File: src/rtl/axil_reg_slave.sv
// AXI-Lite slave register bank: NUM_REGS full-word registers behind independent
// AW/W holding slots, one B per write, one R per read, all contents exported.
module axil_reg_slave #(
  parameter int                    ADDR_WIDTH = 32,
  parameter int                    DATA_WIDTH = 32,
  parameter int                    NUM_REGS   = 8,
  parameter logic [ADDR_WIDTH-1:0] BASE_ADDR  = '0
) (
  input  logic                           ACLK,
  input  logic                           ARESETN,
  input  logic                           AWVALID,
  input  logic [ADDR_WIDTH-1:0]          AWADDR,
  output logic                           AWREADY,
  input  logic                           WVALID,
  input  logic [DATA_WIDTH-1:0]          WDATA,
  output logic                           WREADY,
  output logic                           BVALID,
  output logic [1:0]                     BRESP,
  input  logic                           BREADY,
  input  logic                           ARVALID,
  input  logic [ADDR_WIDTH-1:0]          ARADDR,
  output logic                           ARREADY,
  output logic                           RVALID,
  output logic [DATA_WIDTH-1:0]          RDATA,
  output logic [1:0]                     RRESP,
  input  logic                           RREADY,
  output logic [NUM_REGS*DATA_WIDTH-1:0] regs_o
);

  localparam int                  IDX_W       = $clog2(NUM_REGS);
  localparam logic [ADDR_WIDTH:0] SPAN        = (ADDR_WIDTH+1)'(NUM_REGS*4);
  localparam logic [1:0]          RESP_OKAY   = 2'b00;
  localparam logic [1:0]          RESP_SLVERR = 2'b10;
  localparam logic [1:0]          RESP_DECERR = 2'b11;

  // Range is checked before alignment, so an unaligned out-of-range access is DECERR.
  function automatic logic [1:0] decodeResp(input logic [ADDR_WIDTH-1:0] off);
    if ({1'b0, off} >= SPAN)    decodeResp = RESP_DECERR;
    else if (off[1:0] != 2'b00) decodeResp = RESP_SLVERR;
    else                        decodeResp = RESP_OKAY;
  endfunction

  logic                           ready_q;
  logic                           awFull_q, awFull_d;
  logic [ADDR_WIDTH-1:0]          awAddr_q, awAddr_d;
  logic                           wFull_q, wFull_d;
  logic [DATA_WIDTH-1:0]          wData_q, wData_d;
  logic                           bValid_q, bValid_d;
  logic [1:0]                     bResp_q, bResp_d;
  logic                           rValid_q, rValid_d;
  logic [DATA_WIDTH-1:0]          rData_q, rData_d;
  logic [1:0]                     rResp_q, rResp_d;
  logic [NUM_REGS*DATA_WIDTH-1:0] regs_q, regs_d;

  logic [ADDR_WIDTH-1:0] awOff, arOff;
  logic [IDX_W-1:0]      awIdx, arIdx;
  logic [1:0]            awResp, arResp;
  logic                  awHs, wHs, arHs, bHs, rHs, commit;

  // ready_q keeps every ready low until one edge after reset is released.
  assign AWREADY = ready_q & ARESETN & ~awFull_q;
  assign WREADY  = ready_q & ARESETN & ~wFull_q;
  assign ARREADY = ready_q & ARESETN & ~rValid_q;

  assign awHs   = AWVALID & AWREADY;
  assign wHs    = WVALID & WREADY;
  assign arHs   = ARVALID & ARREADY;
  assign bHs    = bValid_q & BREADY;
  assign rHs    = rValid_q & RREADY;
  assign commit = awFull_q & wFull_q & ~bValid_q;

  assign awOff  = awAddr_q - BASE_ADDR;
  assign arOff  = ARADDR - BASE_ADDR;
  assign awIdx  = awOff[IDX_W+1:2];
  assign arIdx  = arOff[IDX_W+1:2];
  assign awResp = decodeResp(awOff);
  assign arResp = decodeResp(arOff);

  always_comb begin
    awFull_d = awFull_q;
    awAddr_d = awAddr_q;
    wFull_d  = wFull_q;
    wData_d  = wData_q;
    bValid_d = bValid_q;
    bResp_d  = bResp_q;
    rValid_d = rValid_q;
    rData_d  = rData_q;
    rResp_d  = rResp_q;
    regs_d   = regs_q;

    if (awHs) begin
      awFull_d = 1'b1;
      awAddr_d = AWADDR;
    end
    if (wHs) begin
      wFull_d = 1'b1;
      wData_d = WDATA;
    end

    if (bHs) bValid_d = 1'b0;
    // A commit needs both slots full, so it never coincides with a slot handshake.
    if (commit) begin
      awFull_d = 1'b0;
      wFull_d  = 1'b0;
      bValid_d = 1'b1;
      bResp_d  = awResp;
      if (awResp == RESP_OKAY) regs_d[int'(awIdx)*DATA_WIDTH +: DATA_WIDTH] = wData_q;
    end

    if (rHs) rValid_d = 1'b0;
    // Reads sample regs_q, so a same-edge commit returns the pre-write value.
    if (arHs) begin
      rValid_d = 1'b1;
      rResp_d  = arResp;
      rData_d  = (arResp == RESP_OKAY) ? regs_q[int'(arIdx)*DATA_WIDTH +: DATA_WIDTH] : '0;
    end
  end

  always_ff @(posedge ACLK) begin
    if (!ARESETN) begin
      ready_q  <= 1'b0;
      awFull_q <= 1'b0;
      awAddr_q <= '0;
      wFull_q  <= 1'b0;
      wData_q  <= '0;
      bValid_q <= 1'b0;
      bResp_q  <= 2'b00;
      rValid_q <= 1'b0;
      rData_q  <= '0;
      rResp_q  <= 2'b00;
      regs_q   <= '0;
    end else begin
      ready_q  <= 1'b1;
      awFull_q <= awFull_d;
      awAddr_q <= awAddr_d;
      wFull_q  <= wFull_d;
      wData_q  <= wData_d;
      bValid_q <= bValid_d;
      bResp_q  <= bResp_d;
      rValid_q <= rValid_d;
      rData_q  <= rData_d;
      rResp_q  <= rResp_d;
      regs_q   <= regs_d;
    end
  end

  assign BVALID = bValid_q;
  assign BRESP  = bResp_q;
  assign RVALID = rValid_q;
  assign RDATA  = rData_q;
  assign RRESP  = rResp_q;
  assign regs_o = regs_q;

endmodule
File: config.mk
export PLATFORM = ihp-sg13g2
export DESIGN_NAME = axil_reg_slave
export DESIGN_NICKNAME = d
export VERILOG_FILES = /design/src/rtl/axil_reg_slave.sv
export SDC_FILE = /design/constraint.sdc
export NUM_CORES = 1
export LEC_CHECK = 0
export BUFFER_PORTS_ARGS = -buffer_cell sg13g2_buf_1
export CORE_MARGIN = 20
export CORE_UTILIZATION = 49
export CTS_CLUSTER_DIAMETER = 60
export CTS_CLUSTER_SIZE = 5
export DETAILED_ROUTE_END_ITERATION = 7
export GPL_TIMING_DRIVEN = 0
export PLACE_DENSITY = 0.73
export SETUP_SLACK_MARGIN = 0.5
export SLEW_MARGIN = 20
export SYNTH_ARGS = -nofsm -noshare
export SYNTH_HDL_FRONTEND = slang
export SYNTH_SLANG_ARGS = --single-unit
File: constraint.sdc
create_clock -name ACLK -period 1.9 [get_ports ACLK]
set_input_delay 0.095 -clock ACLK [delete_from_list [all_inputs] [get_ports ACLK]]
set_output_delay 0.095 -clock ACLK [all_outputs]
set_load 0.02 [all_outputs]
* Yosys cells after proc, flatten, opt, wreduce, memory -nomap -nowiden
Index checks and enable logic that the tools add are counted.
** Word-level totals
- Register bits :: 361
- Word-level logic and storage cells :: 52
- Output and inout port bits :: 297
** Operators by class
- Bitwise operators :: 16
- Shift-type cells :: 3
- $add $sub $neg :: 1
- Mux-type cells :: 11
- Reductions and logical operators :: 8
- Magnitude comparators :: 2
** Operators by type and width (number)
- $bwmux 256 :: 1
- $shift 32x33->256 const A :: 1
- $shiftx 256x9->32 :: 1
- $shiftx 32x33->256 :: 1
- $ge 32x6->1 const B :: 2
- $neg 8->33 :: 1
- $mux 32 :: 1
- $and 1x1->1 :: 11
- $mux 2 :: 4
- $reduce_bool 2->1 :: 4
- $mux 1 :: 5
- $not 1->1 :: 5
- $logic_not 2->1 :: 2
- $reduce_and 2->1 :: 1
- $reduce_or 2->1 :: 1

* Depth between registers and ports, before layout
Gate-level depths: netlist of the first run.
- Depth after elaboration :: 5
- Mapped depth :: 8
- Mapped depth without buffers :: 4

* Worst setup path after synthesis of the first run
No wires, ideal clock.
- Path kind :: register to register
- Start :: reg awAddr_q[10]
- End :: reg regs_q[225], in the netlist regs_o[225]
- Path buffers :: 3
- Cell stages (with the launch flop) :: 8
- Data arrival time :: 1.122 ns
- Data required time :: 1.778 ns
- Clock period less this slack :: 1.244 ns
- Path slack :: 0.656 ns
- Cells stage by stage :: dfrbpq_1 or4_1 buf_4 nor4_2 and4_1 buf_8 buf_8 mux2_1
** Between the ends
- Longest elaborated chain between the ends :: 4
** Ends and longest elaborated chain
- start, declared :: RTL line 45 : logic [ADDR_WIDTH-1:0] awAddr_q, awAddr_d;
- start signal, assigned :: RTL line 135 : awAddr_q <= awAddr_d;
- $ge 32x6->1 :: RTL line 38 : if ({1'b0, off} >= SPAN) decodeResp = RESP_DECERR;
- $mux 2 :: RTL line 38
- $logic_not 2->1 :: RTL line 107 : if (awResp == RESP_OKAY) regs_d[int'(awIdx)*DATA_WIDTH +: DATA_WIDTH] = wData_q;
- $reduce_and 2->1 (no source line)
- end signal, assigned :: RTL line 143 : regs_q <= regs_d;
- end, declared :: RTL line 53 : logic [NUM_REGS*DATA_WIDTH-1:0] regs_q, regs_d;
Every way passes these cells.
A chain may end at the register's enable or synchronous reset.

* Final worst setup path of the first run
- Start :: reg awAddr_q[23]
- End :: reg regs_q[162], in the netlist regs_o[162]
Same word-level chain as after synthesis.

==> results of run 1 <==
where the power goes:
part	total, W	switching [W]	internal [W]
clock network	0.0102	0.00288	0.00736
logic	0.000873	0.000464	0.000408
registers	0.0104	0.0000181	0.0104
metal layers:
| layer | wire length [um] | share of wire, % | GRT usage [%] |
|---|---|---|---|
| Metal4 | 3290 | 3.5 | 0.877 |
| Metal2 | 48900 | 52 | 32.9 |
| Metal3 | 41300 | 44 | 21.1 |
| Metal5 | 44 | 0.047 | 0 |
worst min-delay path by stage:
stage,endpoint,cells past startpoint,startpoint
after floorplan,ready_q,0,ARESETN
final,awFull_q,7,AWVALID
after global routing,ready_q,2,ARESETN
after global placement,ready_q,1,ARESETN
after detailed placement,ready_q,1,ARESETN
after CTS,awFull_q,7,AWVALID
synthesized netlist by cell type:
cell	count	area, sq um
nor4_1	10	109
buf_4	18	261
buf_1	84	610
nand3b_1	1	12.7
o21ai_1	34	308
nand4_1	9	98.0
nor3_1	6	54.4
a21oi_1	67	608
nor4_2	5	109
and2_1	320	2900
nand2_1	67	486
mux2_1	288	5230
and4_1	3	43.5
buf_8	5	118
mux4_1	64	2440
nor2b_1	34	308
tiehi	1	7.26
buf_2	28	254
buf_16	21	953
nand2_2	1	10.9
and3_1	2	25.4
inv_1	6	32.7
nor2_1	12	87.1
dfrbpq_1	361	17700
or3_1	1	12.7
nand2b_1	35	318
or2_1	3	27.2
or4_1	4	58.1
what timing repair did:
action | 4_1_cts | 5_1_grt
setup buffers | 33 | 13
hold buffers | 74 | 0
hold endpoints to repair | 69 | 0
setup endpoints to repair | 319 | 311
gates resized for setup | 143 | 28
pin swaps | 7 | 7
stage by stage:
| step | instances | area, sq um | util, % | setup slack, ps |
|---|---|---|---|---|
| after floorplan | 1850 | 35800 | - | 656 |
| after global placement | 2246 | 38700 | 57.9 | 492 |
| after detailed placement | 2349 | 39400 | 59.0 | -129 |
| after CTS | 2557 | 47000 | 70.4 | 366 |
| after global routing | 2570 | 47400 | 70.9 | 272 |
| final | 2570 | 47400 | 70.9 | 347 |
sequential cells by signal, summed over array words and instances, names as in the netlist, 2 cells and up:
name and cells:
RDATA 32, RRESP 2, wData_q 32, regs_o 256, awAddr_q 32, BRESP 2
kinds of logic (layout without fill, tap and decap cells):
kind of cell | count (synthesis) | after routing | synth area share (%)
AOI/OAI and AO/OA | 101 | 101 | 2.76
muxes | 352 | 352 | 23.1
and+or+nand+nor | 513 | 513 | 14.1
DFF | 361 | 361 | 53.3
buffers and inverters | 162 | 882 | 6.72
other | 1 | 361 | 0.0219
critical path, delay by kind of cell (launching register included):
family / cells / cell delay, ps
AND/OR/NAND/NOR: 3 / 560
buffers and inverters: 5 / 560
multiplexers: 1 / 140
flip-flops: 1 / 180
area by class of cell:
cell class              count  area (sq um)
inverters                   6          32.7
tie cells                 361          2620
fillers                  2861         19400
clock buffers              97          4380
flip-flops and latches    361         17700
multi-input cells         966         13300
repair buffers            619          7010
plain buffers             156          2330
clock inverters             4          21.8
==> metrics.md, run 1 <==
| Metric | Value |
|---|---|
| Status | finished, violations left |
| Violated checks | fanout limit |
| Std-Cell Rows | 68 |
| Initial standard-cell utilization of the core | 49.7% |
| Setup repair after global routing missed its margin | true |
| Sink Count | 361 |
| Number of tap instances | 0 |
| Crit path DAT | 1840 ps |
| CTS root buf | buf_8 |
| Final clock skew | 7.84 ps |
| Number of global-route vias before repair | 15300 |
| Startpoint of the most critical setup path | awAddr_q[23] |
| Die X-Extent | 300 um |
| Combined global-route utilization of all metal layers | 13.4% |
| Number of nets in the layout | 2664 |
| Critical setup path kind | reg2reg |
| Max IR drop VDD | 0.0101 V |
| Tmin final | 1550 ps |
| Longest Clk Path Bufs | 3 |
| Data required time at the worst endpoint | 2190 ps |
| Final setup vio count | 0 |
| CP max FO | 8 |
| Upper clock frequency limit | 644 MHz |
| Cell-by-cell listing of the critical path | or4_1, nor4_2, buf_4, buf_8, nand4_1, buf_8, buf_16, buf_16, mux2_1 |
| Register-to-register path setup slack | 350 ps |
| Gate count after technology mapping | 1490 |
| Worst min-delay path category | in2reg |
| Final HPWL DP | 72900 um |
| Inserted Diodes | 0 |
| Total design power | 0.0215 W |
| Area of the mapped netlist | 0.0332 sq mm |
| Leading cell type in the layout, fill and taps excluded | buf_1 |
| Floorplan core area | 0.0667 sq mm |
| Number of max-cap violations | 0 |
| Number of max-fanout violations in the final report | 1 |
| Number of nets with antenna violations after detailed routing | 0 |
| Final number of max-transition violations | 0 |
| Number of antenna violations at the first check in global routing | 0 |
| Vias | 14600 |
| Worst reg2reg endpoint | regs_o[162] |
| Number of unique standard cell types used by synthesis | 28 |
| Buffers added on ports | 396 |
| H-tree depth | 4 |
| Fraction of the cycle the final worst path needs | 81.8% |
| Worst slew pin tran | 490 ps |
| GP Congestion | 0.588 |
| Count of TritonRoute iterations in the first routing pass | 5 |
| Maximum single-stage delay on the critical path | 210 ps |
| Leakage power total | 1630 nW |
| Fraction of layout cells with a size suffix above 1 | 9.88% |
| Cells on worst reg2reg path | 9 |
| Drc violations | 0 |
| Nature of the critical path startpoint | flip-flop |
| Critical-path cell with the highest stage delay | or4_1 |
| IO Pins | 400 |
| Layout Area Growth over Synthesis | 42.8% |
| First-pass GRT wire length | 133000 um |
| TritonCTS clock tree | built |
| Average wire per cell in the routed design | 36.4 um |
| #FFs+latches synth | 361 |
| Most frequent cells in the layout | 555 x buf_1, 361 x tiehi, 360 x dfrbpq_1 |
| Largest net degree at the start of global routing | 17 |
| Final global-route overflow total | 0 |
| Syn_area_per_cell | 22.3 sq um |
| Startpoint of the worst register-to-register path | awAddr_q[23] |
| Inserted Clock Buffers | 90 |
| Source-to-sink clock delay at the later pin of the worst-skew pair | 410 ps |
| Type of destination of the critical path | flip-flop |
| Die area | 0.0901 sq mm |
| Max-slew headroom | 80.5% |
| Seq/Total Area, Yosys | 53.3% |
| YS warnings | 1 |
| Final-layout setup total negative slack | 0 ps |
| Chip height | 300 um |
| Power per cell area | 454 mW/mm^2 |
| Number of hold violations in the final report | 0 |
| Clock slew at reported path FFs | 20 ps |
| Via-to-Cell Ratio | 5.69 |
| Routed wire length | 93500 um |
| Critical Path Sink | regs_o[162] |
| First-iteration detailed-routing DRC count | 794 |
| Tightest hold margin | 144 ps |
Power figures use the tool's default switching activity.
==> run 2: changes to the inputs <==
--- a/config.mk
+++ b/config.mk
@@ -12,7 +12,7 @@
 export CTS_CLUSTER_SIZE = 5
 export DETAILED_ROUTE_END_ITERATION = 7
 export GPL_TIMING_DRIVEN = 0
-export PLACE_DENSITY = 0.73
+export PLACE_DENSITY = 0.76
 export SETUP_SLACK_MARGIN = 0.5
 export SLEW_MARGIN = 20
 export SYNTH_ARGS = -nofsm -noshare
==> constraint.sdc (replaced) <==
create_clock -name ACLK -period 1.3 [get_ports ACLK]
set_input_delay 0.065 -clock ACLK [delete_from_list [all_inputs] [get_ports ACLK]]
set_output_delay 0.065 -clock ACLK [all_outputs]
set_load 0.02 [all_outputs]
==> metrics.md, run 2 (synthesized netlist as in run 1, its figures left out) <==
| Metric | Value |
|---|---|
| Status | finished, violations left |
| Violated checks | fanout limit, setup timing |
| Number of tap instances | 0 (unchanged) |
| Final setup vio count | 265 (+265) |
| Final cell count without fillers | 2701 (+5.1%) |
| Final design utilization | 78.6% (+7.6 points) |
| Type of destination of the critical path | flip-flop |
| Buffers added on ports | 396 (unchanged) |
| Final HPWL DP | 73200 um (+0.50%) |
| Most frequent cells in the layout | 522 x buf_1, 361 x tiehi, 320 x and2_1 |
| GP Congestion | 0.598 (+1.9%) |
| Inserted Clock Buffers | 90 (unchanged) |
| Fraction of layout cells with a size suffix above 1 | 21.9% (+12 points) |
| CTS root buf | buf_8 |
| Upper clock frequency limit | 623 MHz (-3.3%) |
| Number of hold violations in the final report | 0 (unchanged) |
| Crit path DAT | 1890 ps (+50 ps) |
| TritonCTS clock tree | built |
| Nature of the critical path startpoint | flip-flop |
| Min setup slack post-route | -306 ps (-652 ps) |
| Largest net degree at the start of global routing | 17 (unchanged) |
| Fraction of the cycle the final worst path needs | 124% (+42 points) |
| Number of global-route vias before repair | 15600 (+1.7%) |
| Worst min-delay path category | in2reg |
| Leading cell type in the layout, fill and taps excluded | buf_1 |
| Number of cells after detailed placement | 2349 (unchanged) |
| Number of max-fanout violations in the final report | 1 (unchanged) |
| Combined global-route utilization of all metal layers | 13.8% (+0.37 points) |
| First-iteration detailed-routing DRC count | 1227 (+55%) |
| Setup repair after global routing missed its margin | true |
| Critical-path cell with the highest stage delay | or4_1 |
| Number of antenna violations at the first check in global routing | 0 (unchanged) |
| Max IR drop VDD | 0.00688 V (-32%) |
| Via-to-Cell Ratio | 5.94 (+4.4%) |
| Layout Area Growth over Synthesis | 58.2% |
| Cells on worst reg2reg path | 9 (unchanged) |
| Placed Area | 0.0398 sq mm (+1.1%) |
| Critical setup path kind | reg2reg |
| Metal3 wire len | 43600 um (+5.6%) |
| Final number of max-transition violations | 0 (unchanged) |
| Std-Cell Rows | 68 (unchanged) |
| Number of nets with antenna violations after detailed routing | 0 (unchanged) |
| Cell-by-cell listing of the critical path | or4_1, nor4_2, buf_4, buf_1, nand4_1, buf_8, buf_16, buf_16, mux2_1 |
| Cell with the most instances on the worst path | buf_16 |
| Leakage power total | 1530 nW (-6.3%) |
| Post-route cell area | 0.0525 sq mm (+11%) |
| Worst slew pin tran | 512 ps (+22.1 ps) |
| Final clock skew | 6.13 ps (-1.71 ps) |
| Inserted Diodes | 0 (unchanged) |
| Routed wire length | 107000 um (+14%) |
| H-tree depth | 4 (unchanged) |
| Max reg flops | 256 (unchanged) |
| Source-to-sink clock delay at the later pin of the worst-skew pair | 410 ps (about the same) |
| Number of max-cap violations | 0 (unchanged) |
| Total length of routed Metal4 wires | 4670 um (+42%) |
| Hold Crit Depth | 4 (-3) |
| Floorplan core area | 0.0667 sq mm (unchanged) |
| Final-layout setup total negative slack | -61850 ps (-61850 ps) |
| Longest Clk Path Bufs | 3 (unchanged) |
| Sink Count | 361 (unchanged) |
| Chip height | 300 um (unchanged) |
| Final global-route overflow total | 0 (unchanged) |
| Drc violations | 0 (unchanged) |
| Tmin final | 1610 ps (+52.4 ps) |
| First-pass GRT wire length | 136000 um (+2.4%) |
| Power per cell area | 610 mW/mm^2 (+34%) |
| Data required time at the worst endpoint | 1590 ps (-600 ps) |
| Clock slew at reported path FFs | 20 ps (about the same) |
| Average wire per cell in the routed design | 39.5 um (+8.4%) |
| CP max FO | 8 (unchanged) |
| Maximum single-stage delay on the critical path | 250 ps (+40 ps) |
| Setup Slack @ Placement | -701 ps (-573 ps) |
| Number of nets in the layout | 2793 (+4.8%) |
| Die area | 0.0901 sq mm (unchanged) |
| Count of TritonRoute iterations in the first routing pass | 5 (unchanged) |
| Vias | 16000 (+9.8%) |
| Max-slew headroom | 79.6% (-0.88 points) |
| Metal2 Routed Length | 58300 um (+19%) |
| Die X-Extent | 300 um (unchanged) |
| Initial standard-cell utilization of the core | 49.7% (unchanged) |
| IO Pins | 400 (unchanged) |
-- run 2: cell types whose count changed in the layout (fill, tap and decap cells not counted), sizes merged --
cell,delta
buf,+138
dlygate4sd3,-4
inv,-3
-- run 2: routing by layer --
layer	part of all wire, %	track usage (%)	vias to the layer above
Metal3	41	21.2	616
Metal4	4.4	0.472	5
Metal5	0.016	0	-
Metal1	-	-	7508
Metal2	55	34.8	7914
-- run 2: report_power, final --
group,switching (W),internal (W)
Clock,0.00439,0.0108
Combinational,0.000786,0.000770
Sequential,0.0000310,0.0152
Total,0.00521,0.0268
-- run 2: final timing paths --
kind / start / end / slack [ps]
setup / recovery: awAddr_q[21] / regs_o[41] / -310
hold / removal: ARADDR[2] / RDATA[21] / 50
hold reg to reg: RDATA[7] / RDATA[7] / 280
setup reg to reg: awAddr_q[21] / regs_o[41] / -310
-- run 2: repair_timing --
item                       CTS  global route
setup endpoints to repair  655           656
pin swaps                   22            36
setup buffers               59           120
hold endpoints to repair    68             1
resized for setup          293           464
hold buffers                68             2
-- run 2: stage by stage --
step / total power (W) / hold slack, ps
6_report: 0.0320 / 52.7
5_1_grt: 0.0325 / 44.1
4_1_cts: 0.0317 / -60.1
3_5_place_dp: 0.0164 / 162
3_3_place_gp: 0.0163 / 161
2_1_floorplan: 0.0160 / 97.2
-- run 2: final cells by class --
| type | instances | area (sq um) |
|---|---|---|
| fillers | 2235 | 14300 |
| clock inverters | 1 | 5.44 |
| inverters | 6 | 32.7 |
| clock buffers | 102 | 4430 |
| tie cells | 361 | 2620 |
| plain buffers | 156 | 2830 |
| multi-input cells | 966 | 13500 |
| flip-flops and latches | 361 | 17900 |
| repair buffers | 748 | 11100 |
-- run 2: worst max-delay path: cells and delay by family (launching register included) --
family                 cells  cell delay (ps)
muxes                      1              130
buffers and inverters      5              570
DFF                        1              180
and+or+nand+nor            3              600
==> run 3: changes to the inputs <==
--- a/config.mk
+++ b/config.mk
@@ -13,7 +13,7 @@
 export DETAILED_ROUTE_END_ITERATION = 7
 export GPL_TIMING_DRIVEN = 0
 export PLACE_DENSITY = 0.76
-export SETUP_SLACK_MARGIN = 0.5
+export SETUP_SLACK_MARGIN = 0.2
 export SLEW_MARGIN = 20
 export SYNTH_ARGS = -nofsm -noshare
 export SYNTH_HDL_FRONTEND = slang
==> metrics.md, run 3 (synthesized netlist as in run 1, its figures left out) <==
| Metric | Value |
|---|---|
| Metal4 Usage GRT | 1.04% (+0.57 points) |
| Setup repair after global routing missed its margin | true |
| Initial standard-cell utilization of the core | 49.7% (unchanged) |
| First-pass GRT wire length | 138000 um (+1.8%) |
| Combined global-route utilization of all metal layers | 14.0% (+0.27 points) |
| IO Pins | 400 (unchanged) |
| Number of max-cap violations | 0 (unchanged) |
| Worst reg2reg endpoint | regs_o[218] |
| Nature of the critical path startpoint | flip-flop |
| Floorplan core area | 0.0667 sq mm (unchanged) |
| Fraction of the cycle the final worst path needs | 121% (-2.6 points) |
| Hold path start | ARADDR[19] |
| Buffer and inverter count on the worst path | 5 (unchanged) |
| Max-slew headroom | 82.2% (+2.6 points) |
| Kind of cell adding the most delay to the critical path | simple AND/OR/NAND/NOR gates |
| CTS root buf | buf_8 |
| Average wire per cell in the routed design | 39.0 um (-1.3%) |
| Crit path DAT | 1850 ps (-40 ps) |
| GP Congestion | 0.551 (-8.0%) |
| Most frequent cells in the layout | 537 x buf_1, 361 x tiehi, 358 x dfrbpq_1 |
| Cells on worst reg2reg path | 9 (unchanged) |
| Upper clock frequency limit | 636 MHz (+2.1%) |
| First-iteration detailed-routing DRC count | 1127 (-8.1%) |
| Global routing Metal3 resource utilization | 20.8% (-0.45 points) |
| Worst slew pin tran | 446 ps (-66.0 ps) |
| H-tree depth | 4 (unchanged) |
| Data required time at the worst endpoint | 1580 ps (about the same) |
| Largest net degree at the start of global routing | 17 (unchanged) |
| Violated checks | fanout limit, setup timing |
| Global routing usage on Metal2 | 36.0% (+1.1 points) |
| Total design power | 0.0319 W (-0.34%) |
| Max reg flops | 256 (unchanged) |
| Most crowded layer after global routing | Metal2 |
| Critical-path cell with the highest stage delay | or4_1 |
| Post-route cell area | 0.0496 sq mm (-5.5%) |
| Count of TritonRoute iterations in the first routing pass | 5 (unchanged) |
| TritonCTS clock tree | built |
| Leakage power total | 1600 nW (+4.3%) |
| Layout Area Growth over Synthesis | 49.5% |
| Register-to-register path setup slack | -270 ps (+30 ps) |
| Vias | 15400 (-4.1%) |
| Number of antenna violations at the first check in global routing | 0 (unchanged) |
| Number of nets with antenna violations after detailed routing | 0 (unchanged) |
| Min setup slack post-route | -272 ps (+33.6 ps) |
| Number of tap instances | 0 (unchanged) |
| Leading cell type in the layout, fill and taps excluded | buf_1 |
| Final number of max-transition violations | 0 (unchanged) |
| Status | finished, violations left |
| Hold Crit Depth | 6 (+2) |
| Inserted Clock Buffers | 91 (+1.1%) |
| Final HPWL DP | 73700 um (+0.59%) |
| Final setup vio count | 257 (-3.0%) |
| Max IR drop VDD | 0.00821 V (+19%) |
| Tmin final | 1570 ps (-33.6 ps) |
| Final global-route overflow total | 0 (unchanged) |
| Power per cell area | 643 mW/mm^2 (+5.4%) |
| Cell-by-cell listing of the critical path | or4_1, nor4_2, buf_4, buf_8, nand4_1, buf_8, buf_16, buf_16, mux2_1 |
| Placed Area | 0.0394 sq mm (-1.1%) |
| Number of global-route vias before repair | 15600 (+0.35%) |
| Number of nets in the layout | 2695 (-3.5%) |
| Drc violations | 0 (unchanged) |
| Die X-Extent | 300 um (unchanged) |
| Number of hold violations in the final report | 0 (unchanged) |
| Source-to-sink clock delay at the later pin of the worst-skew pair | 410 ps (about the same) |
| Via-to-Cell Ratio | 5.91 (-0.45%) |
| Critical setup path kind | reg2reg |
| Final-layout setup total negative slack | -54980 ps (+6870 ps) |
| Clock slew at reported path FFs | 20 ps (about the same) |
| Std-Cell Rows | 68 (unchanged) |
| Sink Count | 361 (unchanged) |
| Longest Clk Path Bufs | 3 (unchanged) |
| Final clock skew | 8.75 ps (+2.62 ps) |
| Maximum single-stage delay on the critical path | 230 ps (-20 ps) |
| Worst min-delay path category | in2reg |
| Inserted Diodes | 0 (unchanged) |
| Tightest hold margin | 25.0 ps (-27.8 ps) |
| Final design utilization | 74.3% (-4.3 points) |
| Fraction of layout cells with a size suffix above 1 | 13.8% (-8.1 points) |
| Crit. path cell count | 9 (unchanged) |
| Type of destination of the critical path | flip-flop |
| Startpoint of the worst register-to-register path | awAddr_q[12] |
| Capture endpoint of the worst hold path | RRESP[0] |
| Buffers added on ports | 396 (unchanged) |
| CP max FO | 8 (unchanged) |
| Die area | 0.0901 sq mm (unchanged) |
| Fillcell total | 2522 (+13%) |
| Routed wire length | 101000 um (-4.9%) |
| Chip height | 300 um (unchanged) |
| Number of max-fanout violations in the final report | 1 (unchanged) |
==> run 3: worst register-to-register path: stages, from the launching register on <==
cell      delay, ps
dfrbpq_1        170
or4_1           230
nor4_2          160
buf_4           150
buf_8            80
nand4_1         190
buf_8           160
buf_16           90
buf_16           80
mux2_1          140
==> run 3: final cells by class <==
class | count | area [sq um] | area share (%)
Sequential cell | 361 | 17700 | 35.7
Clock inverter | 3 | 16.3 | 0.0329
Timing Repair Buffer | 649 | 8540 | 17.2
Tie cell | 361 | 2620 | 5.28
Clock buffer | 99 | 4430 | 8.92
Multi-Input combinational cell | 966 | 13500 | 27.2
Inverter | 6 | 32.7 | 0.0659
Buffer | 156 | 2770 | 5.58
==> run 3: where the power goes <==
part	switching [W]	internal (W)
registers	0.0000294	0.0152
logic	0.000753	0.000746
clock network	0.00433	0.0109
total	0.00511	0.0268
==> run 3: per-layer routing <==
metal | part of all wire (%) | routed length (um) | up-vias
Metal2 | 54 | 54400 | 7462
Metal3 | 41 | 41100 | 576
Metal1 | - | - | 7332
Metal5 | 0.17 | 175 | -
Metal4 | 5.5 | 5620 | 10
==> run 3: how the worst max path moves through the flow <==
stage	from	to	slack, ps
6_report	awAddr_q[12]	regs_o[218]	-270
3_5_place_dp	ARESETN	awAddr_q[22]	-790
5_1_grt	awAddr_q[29]	regs_o[234]	-340
2_1_floorplan	awAddr_q[18]	regs_o[225]	70
4_1_cts	awAddr_q[16]	regs_o[169]	-240
3_3_place_gp	awAddr_q[18]	regs_o[234]	-100
==> run 3: timing repair <==
action                                  in CTS  in global routing
setup buffers                               56                 24
pin swaps                                   37                 45
gates cloned                                 0                  0
resized for setup                          286                103
hold buffers                                70                  0
endpoints found under the setup margin     356                360
endpoints found under the hold margin       68                  0
==> run 3: stage by stage <==
stage          std cells  setup slack [ps]
2_1_floorplan       1850              70.6
3_3_place_gp        2246              -103
3_5_place_dp        2349              -791
4_1_cts             2577              -236
5_1_grt             2601              -343
6_report            2601              -272
